**src/rtl/alu_seq.sv**
```systemverilog
// ---------------------------------------------------------------------------
// alu_seq -- handshaked sequential ALU
//
// Keeps the 4-bit ALUop encoding, operand convention and ADD/SUB flags of the
// single-cycle datapath ALU. Adds SLTU and iterative unsigned MUL/MULHU/DIVU/
// REMU. Results are registered and returned over a valid/ready interface, so
// the core can stall on long-latency operations.
//
// Ports:
//   clk        clock, all state updates on the rising edge
//   rst        synchronous, active-high reset
//   in_valid   operation request
//   in_ready   block can accept a request (high only in IDLE)
//   A          operand A; the shift amount for shifts
//   B          operand B; the value shifted for shifts
//   ALUop      operation select
//   out_valid  Result and flags are valid (high only in DONE)
//   out_ready  consumer accepts the result
//   Result     registered result
//   Zero       Result == 0
//   Overflow   signed overflow, ADD/SUB only
//   CarryOut   ADD: carry out of MSB; SUB: borrow (A <u B); otherwise 0
//
// Latency: single-cycle ops 1, MUL/MULHU/DIVU/REMU DATA_WIDTH+1 cycles from
// the accept edge to out_valid. No accept while a result is pending.
// ---------------------------------------------------------------------------
module alu_seq #(
    parameter int unsigned DATA_WIDTH = 32
) (
    input  logic                  clk,
    input  logic                  rst,
    input  logic                  in_valid,
    output logic                  in_ready,
    input  logic [DATA_WIDTH-1:0] A,
    input  logic [DATA_WIDTH-1:0] B,
    input  logic [3:0]            ALUop,
    output logic                  out_valid,
    input  logic                  out_ready,
    output logic [DATA_WIDTH-1:0] Result,
    output logic                  Zero,
    output logic                  Overflow,
    output logic                  CarryOut
);

    localparam int unsigned SHAMT_W = $clog2(DATA_WIDTH);
    localparam int unsigned CNT_W   = SHAMT_W + 1;
    localparam int unsigned W       = DATA_WIDTH;

    localparam logic [3:0] OpAnd   = 4'b0000;
    localparam logic [3:0] OpOr    = 4'b0001;
    localparam logic [3:0] OpAdd   = 4'b0010;
    localparam logic [3:0] OpSll   = 4'b0011;
    localparam logic [3:0] OpSra   = 4'b0100;
    localparam logic [3:0] OpSrl   = 4'b0101;
    localparam logic [3:0] OpSub   = 4'b0110;
    localparam logic [3:0] OpSlt   = 4'b0111;
    localparam logic [3:0] OpXor   = 4'b1000;
    localparam logic [3:0] OpSltu  = 4'b1001;
    localparam logic [3:0] OpMul   = 4'b1010;
    localparam logic [3:0] OpMulhu = 4'b1011;
    localparam logic [3:0] OpDivu  = 4'b1100;
    localparam logic [3:0] OpRemu  = 4'b1101;

    typedef enum logic [1:0] {
        StIdle,
        StBusy,
        StDone
    } state_e;

    state_e          state_q;
    logic [2*W-1:0]  acc_q;     // MUL: {partial product, multiplier}; DIV: {remainder, quotient}
    logic [W-1:0]    b_q;
    logic [3:0]      op_q;
    logic [CNT_W-1:0] cnt_q;
    logic [W-1:0]    result_q;
    logic            zero_q;
    logic            ovf_q;
    logic            cout_q;

    assign in_ready  = (state_q == StIdle);
    assign out_valid = (state_q == StDone);
    assign Result    = result_q;
    assign Zero      = zero_q;
    assign Overflow  = ovf_q;
    assign CarryOut  = cout_q;

    // ------------------------------------------------------------------
    // Single-cycle datapath, evaluated on the live request operands.
    // ------------------------------------------------------------------
    logic [SHAMT_W-1:0] shamt;
    logic [W:0]         add_full;
    logic [W-1:0]       sub_diff;
    logic [W-1:0]       sc_res;
    logic               sc_ovf;
    logic               sc_cout;
    logic               op_is_multi;

    always_comb begin
        shamt    = A[SHAMT_W-1:0];
        add_full = {1'b0, A} + {1'b0, B};
        sub_diff = A - B;
        sc_res   = '0;
        sc_ovf   = 1'b0;
        sc_cout  = 1'b0;
        case (ALUop)
            OpAnd: sc_res = A & B;
            OpOr:  sc_res = A | B;
            OpXor: sc_res = A ^ B;
            OpAdd: begin
                sc_res  = add_full[W-1:0];
                sc_cout = add_full[W];
                // Same-sign operands producing a different-sign sum.
                sc_ovf  = (A[W-1] == B[W-1]) && (add_full[W-1] != A[W-1]);
            end
            OpSub: begin
                sc_res  = sub_diff;
                sc_cout = (A < B);
                // Opposite-sign operands, difference sign differs from A.
                // Covers B = most-negative value without special casing.
                sc_ovf  = (A[W-1] != B[W-1]) && (sub_diff[W-1] != A[W-1]);
            end
            OpSll: sc_res = B << shamt;
            OpSrl: sc_res = B >> shamt;
            OpSra: sc_res = W'($signed(B) >>> shamt);
            OpSlt: sc_res = {{(W-1){1'b0}}, ($signed(A) < $signed(B))};
            OpSltu: sc_res = {{(W-1){1'b0}}, (A < B)};
            default: sc_res = '0;   // reserved codes and iterative ops
        endcase
    end

    always_comb begin
        op_is_multi = (ALUop == OpMul) || (ALUop == OpMulhu) ||
                      (ALUop == OpDivu) || (ALUop == OpRemu);
    end

    // ------------------------------------------------------------------
    // One iteration of shift-add multiply or restoring divide.
    // ------------------------------------------------------------------
    logic [W:0]     mul_sum;
    logic [2*W-1:0] mul_next;
    logic [W:0]     div_shift;
    logic [W:0]     div_diff;
    logic [2*W-1:0] div_next;
    logic [2*W-1:0] step_next;
    logic [W-1:0]   step_res;
    logic           op_is_div;
    logic           op_takes_hi;

    always_comb begin
        op_is_div   = (op_q == OpDivu) || (op_q == OpRemu);
        op_takes_hi = (op_q == OpMulhu) || (op_q == OpRemu);

        // Add multiplicand into the upper half when the current multiplier
        // LSB is set, then shift the whole accumulator right by one.
        mul_sum  = {1'b0, acc_q[2*W-1:W]} + (acc_q[0] ? {1'b0, b_q} : {(W+1){1'b0}});
        mul_next = {mul_sum, acc_q[W-1:1]};

        // Shift next dividend bit into the remainder and try a subtract.
        // div_diff[W] set means the trial went negative, so restore.
        // Divide by zero naturally yields all-ones quotient and remainder = A.
        div_shift = acc_q[2*W-1:W-1];
        div_diff  = div_shift - {1'b0, b_q};
        if (div_diff[W]) begin
            div_next = {div_shift[W-1:0], acc_q[W-2:0], 1'b0};
        end else begin
            div_next = {div_diff[W-1:0], acc_q[W-2:0], 1'b1};
        end

        step_next = op_is_div ? div_next : mul_next;
        step_res  = op_takes_hi ? step_next[2*W-1:W] : step_next[W-1:0];
    end

    // ------------------------------------------------------------------
    // Control FSM with registered result and flags.
    // ------------------------------------------------------------------
    always_ff @(posedge clk) begin
        if (rst) begin
            state_q  <= StIdle;
            acc_q    <= '0;
            b_q      <= '0;
            op_q     <= '0;
            cnt_q    <= '0;
            result_q <= '0;
            zero_q   <= 1'b0;
            ovf_q    <= 1'b0;
            cout_q   <= 1'b0;
        end else begin
            case (state_q)
                StIdle: begin
                    if (in_valid) begin
                        op_q <= ALUop;
                        b_q  <= B;
                        if (op_is_multi) begin
                            acc_q   <= {{W{1'b0}}, A};
                            cnt_q   <= CNT_W'(DATA_WIDTH);
                            state_q <= StBusy;
                        end else begin
                            // Zero tracks exactly the value written into Result.
                            result_q <= sc_res;
                            zero_q   <= (sc_res == '0);
                            ovf_q    <= sc_ovf;
                            cout_q   <= sc_cout;
                            state_q  <= StDone;
                        end
                    end
                end
                StBusy: begin
                    acc_q <= step_next;
                    cnt_q <= cnt_q - CNT_W'(1);
                    if (cnt_q == CNT_W'(1)) begin
                        result_q <= step_res;
                        zero_q   <= (step_res == '0);
                        ovf_q    <= 1'b0;
                        cout_q   <= 1'b0;
                        state_q  <= StDone;
                    end
                end
                StDone: begin
                    // No new accept here; the block returns to IDLE first.
                    if (out_ready) begin
                        state_q <= StIdle;
                    end
                end
                default: state_q <= StIdle;
            endcase
        end
    end

endmodule

```
**config.mk**
```make
export PLATFORM = ihp-sg13g2
export DESIGN_NAME = alu_seq
export DESIGN_NICKNAME = d
export VERILOG_FILES = /design/src/rtl/alu_seq.sv
export SDC_FILE = /design/constraint.sdc
export NUM_CORES = 1
export LEC_CHECK = 0
export ABC_AREA = 1
export BUFFER_PORTS_ARGS = -buffer_cell sg13g2_buf_2
export CAP_MARGIN = 20
export CORE_MARGIN = 18
export CORE_UTILIZATION = 58
export CTS_CLUSTER_DIAMETER = 150
export DETAILED_ROUTE_END_ITERATION = 7
export PLACE_DENSITY = 0.76
export SYNTH_ARGS = -nofsm -noshare
export SYNTH_HDL_FRONTEND = slang
export SYNTH_SLANG_ARGS = --single-unit
```
**constraint.sdc**
```tcl
create_clock -name clk -period 4.5 [get_ports clk]
set_input_delay 0.675 -clock clk [delete_from_list [all_inputs] [get_ports clk]]
set_output_delay 0.675 -clock clk [all_outputs]
set_load 0.02 [all_outputs]
```
Word level (Yosys, flattened, before mapping) --
Cells that the tools add are included.
Storage, ports and cells: flip-flop bits (word level) 143, logic and storage cells 99
Cells by class: $add $sub $neg 5, magnitude comparators 2, equal/unequal tests 28, shift operators 3, muxes and demuxes 33, bitwise logic cells 3, reductions and logical operators 16
Operators by type and width (number):
- 32-bit one-hot mux with 10 select lines | 1
- 64-bit two-way mux | 4
- 32-bit two-way mux | 5
- 64-bit one-hot mux with 2 select lines | 1
- 32-bit by 32-bit adder with 33-bit output | 2
- 32-bit zero test | 2
- 32-bit less-than comparator | 2
- 32-bit one-hot mux with 2 select lines | 1
- 4-bit equality test, second input constant | 9
- 33-bit by 32-bit subtractor with 33-bit output | 1
- 32-bit bitwise AND | 1
- 32-bit bitwise OR | 1
- 32-bit by 5-bit << shifter with 32-bit output | 1
- 32-bit by 5-bit >> shifter with 32-bit output | 1
- 32-bit by 5-bit >>> shifter with 32-bit output | 1
- 32-bit subtractor | 1
- 32-bit XOR | 1
- 4-bit by 3-bit equality test with 1-bit output, second input constant | 4
- 6-bit two-way mux | 2
- 6-bit one-hot mux with 2 select lines | 1
- 1-bit one-hot mux with 2 select lines | 5
- 4-bit by 2-bit equality test with 1-bit output, second input constant | 2
- 1-bit two-way mux | 8
- 2-bit two-way mux | 4
- other kinds (18) | 29

Logic depth before layout (Yosys ltp) --
depth after elaboration 7, gate-level depth with buffers 54, mapped depth without buffers 53

Worst setup path after synthesis --
OpenSTA, ideal clock, no wires.
path kind input port to flip-flop, start in A[1], end reg zero_q (netlist: Zero), arrival 3.456 ns, data required time 4.378 ns, setup slack 0.922 ns, cell stages on the path 41, path through buf_16 -> xor2_1 -> nand2_2 -> o21ai_1 -> nand2_1 -> nand2_2 -> a21oi_2 -> a21oi_1 -> a21oi_2 -> nand2b_2 -> nand2b_2 -> nand3_1 -> nand2b_1 -> nand2_2 -> a21oi_2 -> nand2_2 -> nand2_2 -> nand2_2 -> [... 5 more ...] -> nand2_2 -> nand2_2 -> nand2_1 -> nand2_1 -> nand2_1 -> o21ai_1 -> nand2_2 -> nand2_2 -> nand3_1 -> nand2_2 -> nand2_2 -> nand2_2 -> xnor2_1 -> a21oi_1 -> nand2_2 -> nor3_1 -> nor2b_1 -> a21oi_2
On the way: cells in the longest elaborated chain, start to end 6
Ends and longest elaborated chain:
- start: declaration | RTL line 34 | input logic [DATA_WIDTH-1:0] A,
- 32-bit subtractor (tied with other cells) | RTL line 101 | sub_diff = A - B;
- 32-bit one-hot mux with 10 select lines (*) | RTL line 105 | case (ALUop)
- 32-bit zero test (*) | RTL line 200 | zero_q <= (sc_res == '0);
- 1-bit two-way mux (*) | RTL line 193 | if (op_is_multi) begin
- 1-bit two-way mux (*) | RTL line 190 | if (in_valid) begin
- 1-bit one-hot mux with 2 select lines (*) | RTL line 188 | case (state_q)
- end signal: assignment | RTL line 200
- end signal: assignment | RTL line 212 | zero_q <= (step_res == '0);
- end: declaration | RTL line 76 | logic zero_q;
Every way passes the cells marked *; elsewhere a longest branch is shown, timed or not. The select of a mux whose other input is x is not followed. A chain may end at the register's enable or synchronous reset.

Final worst setup path --
start reg acc_q[31], end reg zero_q (netlist: Zero)
On the way: cells in the longest elaborated chain, start to end 7
Ends and longest elaborated chain:
- start: declaration | RTL line 71 | logic [2*W-1:0] acc_q;
- start signal: assignment | RTL line 194 | acc_q <= {{W{1'b0}}, A};
- start signal: assignment | RTL line 208 | acc_q <= step_next;
- 33-bit by 32-bit subtractor with 33-bit output | RTL line 162 | div_diff = div_shift - {1'b0, b_q};
- 64-bit two-way mux | RTL line 163 | if (div_diff[W]) begin
- 64-bit two-way mux (*) | RTL line 169 | step_next = op_is_div ? div_next : mul_next;
- 32-bit two-way mux (*) | RTL line 170 | step_res = op_takes_hi ? step_next[2*W-1:W] : step_next[W-1:0];
- 32-bit zero test (*) | RTL line 212
- 1-bit two-way mux (*) | RTL line 210 | if (cnt_q == CNT_W'(1)) begin
- 1-bit one-hot mux with 2 select lines (*) | RTL line 188
Marks and branches as above.

==> impl_metrics.csv <==
group,metric,value,unit
outcome,outcome,"finished with violations",
outcome,violations,"fanout limit",
clock_tree,h-tree-depth,5,
clock_tree,clockRootBuffer,"buf_8",
layout,stdcell_count,3386,
global_routing,grt_pass1_vias,20660,
routing,post-route-drc-count,0,
layout,postLayoutCoreUtil,0.6163,
die,initial_core_util,0.5836,
synth,synth_area_leaders,"dfrbpq_1 20%, nand2_1 11%, a21oi_1 10%",
layout,flow.area_growth_from_synthesis,5.598,%
synth,synth.largest_area_cell,"dfrbpq_1",
synth,syn_area_per_cell,11.13,sq um
synth,seq_area_frac_synth,0.2043,
min_path,whs_endpoint,"Result[15]",
sta,fin_setup_tns,0,ns
worst_setup_path,cp-end-kind,"flop",
sta,finalSetupViolCount,0,
run,drv_cap,0,
global_routing,antenna_found_initial,0,
die,die_width,279.2,um
power_and_ir_drop,p_leak,1557,nW
synth,synthFlopType,"dfrbpq_1",
layout,layout-drive-gt1-share,0.1311,
clock_tree,clkSinkCount,143,
die,fp.dieArea,0.07793,sq mm
clock_tree,clk_pin_slew_worst_paths,0.03,ns
synth,yosysMostFrequentCell,"nand2_1",
min_path,whs_path_depth,2,
sta,drv_slew,0,
synth,synthTopCellsByCount,"505 x nand2_1, 379 x a21oi_1, 291 x nor2_1",
synth,syn_area,0.03429,sq mm
routing,metal2Wirelength,43.32,mm
power_and_ir_drop,total_power,4.564,mW
routing,dr.pass1.iters,5,
die,taps,0,
sta,maxSlewHeadroom,0.7408,
sta,hold_viol_final,0,
synth,synth_simple_gate_area_share,0.3647,
power_and_ir_drop,ir_worst_vdd,4320,uV
routing,dr.first_iter.drc_count,2369,
layout,final_nets,3445,
synth,yosysUniqueCellTypes,39,
sta,final.period_utilization,0.9242,
synth,synth-xor-area-share,0.02371,
sta,finClkSkew,0.008591,ns
layout,diodes,0,
worst_setup_path,cpMostUsedCell,"nand2_2",
clock_tree,ctsHoldBuffers,0,
worst_setup_path,cp-start-kind,"flop",
die,core,0.05876,sq mm
synth,synth.top_cell.area_share,0.2043,
layout,fin_area,0.03621,sq mm
worst_setup_path,rrSetupSlack,0.34,ns
layout,fill_cells,3428,
synth,ys_seq_elements,143,
sta,rsz0062_at_grt,"false",
layout,multi_input_area,0.02209,sq mm
global_routing,grtUsageTotal,0.1577,
sta,drv_fanout,1,
global_routing,grt_overflow,0,
worst_setup_path,r2r-end,"Zero",
worst_setup_path,worstPathArrival,4.41,ns
place,placed_area,0.03459,sq mm
worst_setup_path,rr_startpoint,"acc_q[31]",
worst_setup_path,cp.required,4.75,ns
global_routing,grt_start_max_net_pins,17,
place,dp.cells,3319,
power_and_ir_drop,pwr_density_cell,126.0,mW/mm^2
routing,dr_wl_metal4,12.25,mm
place,numPortBuffers,108,
clock_tree,clk_latency,0.38,ns
synth,yosys_warnings,1,
worst_setup_path,cpMaxStageDelayCell,"dfrbpq_1",
sta,min_period,4.159,ns
routing,routed_wl,94.93,mm
worst_setup_path,crit_type,"flop to flop",
die,die_h,279.2,um
routing,ant_nets,0,
sta,worstMarginPinSlew,0.6499,ns
synth,synth-compound-area-share,0.2324,
clock_tree,cts_buffers,49,
routing,num_vias,22376,
routing,route.metal3.wl,39.04,mm
worst_setup_path,reg2reg_depth,45,
global_routing,grt_pass1_wl,143.0,mm
layout,regArea,0.007005,sq mm
synth,netlist_instances,3082,
routing,wl_per_cell,28.04,um
die,io_pins,109,
worst_setup_path,crit_fanout,8,
min_path,hp-class,"flop to flop",
place,dpl.hpwl,79.85,mm
clock_tree,tritoncts,"built",
synth,synthMuxAreaShare,0.02328,
synth,synth_comb_area_leader,"simple AND/OR/NAND/NOR gates",
worst_setup_path,critical-path-max-stage-delay,0.25,ns
clock_tree,cts_buffer_depth,3,
place,gp_congestion,0.6683,
die,rows,64,
sta,fmax,240.5,MHz
min_path,min-delay-start,"Result[15]",
routing,viasPerCell,6.608,
## state kept, by name, summed over array words and instances (netlist names)
| signal | flops |
|---|---|
| acc_q | 64 |
| Result | 32 |
| Zero | 1 |
| state_q | 2 |
| Overflow | 1 |
| b_q | 32 |
| op_q | 4 |
| CarryOut | 1 |
| cnt_q | 6 |
## cell type report
| cell class | instances | area share |
|---|---|---|
| clock buffers | 49 | 0.04154 |
| inverters | 306 | 0.04960 |
| repair buffers | 340 | 0.07446 |
| multi-input cells | 2390 | 0.6100 |
| clock inverters | 15 | 0.002255 |
| flip-flops and latches | 143 | 0.1935 |
| tie cells | 143 | 0.02866 |
## report_power, final
group          internal (mW)  switching [mW]  total [mW]
combinational          0.358           0.759        1.12
clock                   1.06           0.494        1.56
sequential              1.84          0.0444        1.89
## how the worst max path moves through the flow
stage / startpoint / endpoint / depth (start not counted)
2_1_floorplan: A[1] / Zero / 41
3_3_place_gp: A[0] / Zero / 33
3_5_place_dp: A[0] / Zero / 33
4_1_cts: acc_q[31] / Zero / 45
5_1_grt: A[0] / Zero / 33
6_report: acc_q[31] / Zero / 45
## critical path, delay by kind of cell (launching register included)
family          cells  cell delay (ns)
compound gates      3             0.35
buf+inv             1             0.16
flops               1             0.25
simple gates       41             3.28
## cell families after synthesis
| kind of cell | count (synthesis) |
|---|---|
| flip-flops | 143 |
| XOR/XNOR | 56 |
| AO/OA/AOI/OAI | 818 |
| other | 1 |
| buffers and inverters | 548 |
| multiplexers | 44 |
| AND/OR/NAND/NOR | 1472 |
## metrics by stage
stage          hold slack, ns  setup WS [ns]
6_report               0.2994         0.3412
5_1_grt                0.3205       0.003035
4_1_cts                0.2990         0.2824
3_5_place_dp           0.2907        0.09227
3_3_place_gp           0.2825        0.06533
2_1_floorplan          0.2671         0.9221
## layer usage
metal   vias up  global-route usage  part of all wire
Metal5        -                   0            0.0034
Metal3     1509              0.2326              0.41
Metal1    10703                   -                 -
Metal2    10127              0.3910              0.46
Metal4       37             0.02623              0.13
## cell usage in the layout (no fill, tap or decap), types with 33 or more instances in the layout
master    synthesis  final
nand2b_1        121    121
nand3_1         180    180
a21oi_1         379    379
mux2_1           44     44
a22oi_1          58     58
nor2_1          291    291
buf_1           156    220
buf_8            49     33
nand2_2         170    170
buf_2             9    118
a21o_1           42     42
o21ai_1         285    285
dfrbpq_1        143    143
nand2_1         505    505
xnor2_1          44     44
nor3_1           54     54
nor2b_1          41     41
inv_1           264    279
tiehi             1    143
## repair_timing
item | 4_1_cts | 5_1_grt
setup buffers | 0 | 3
gates resized for setup | 0 | 4
endpoints found under the setup margin | 0 | 1
hold endpoints to repair | 0 | 0
Power figures use the tool's default switching activity.
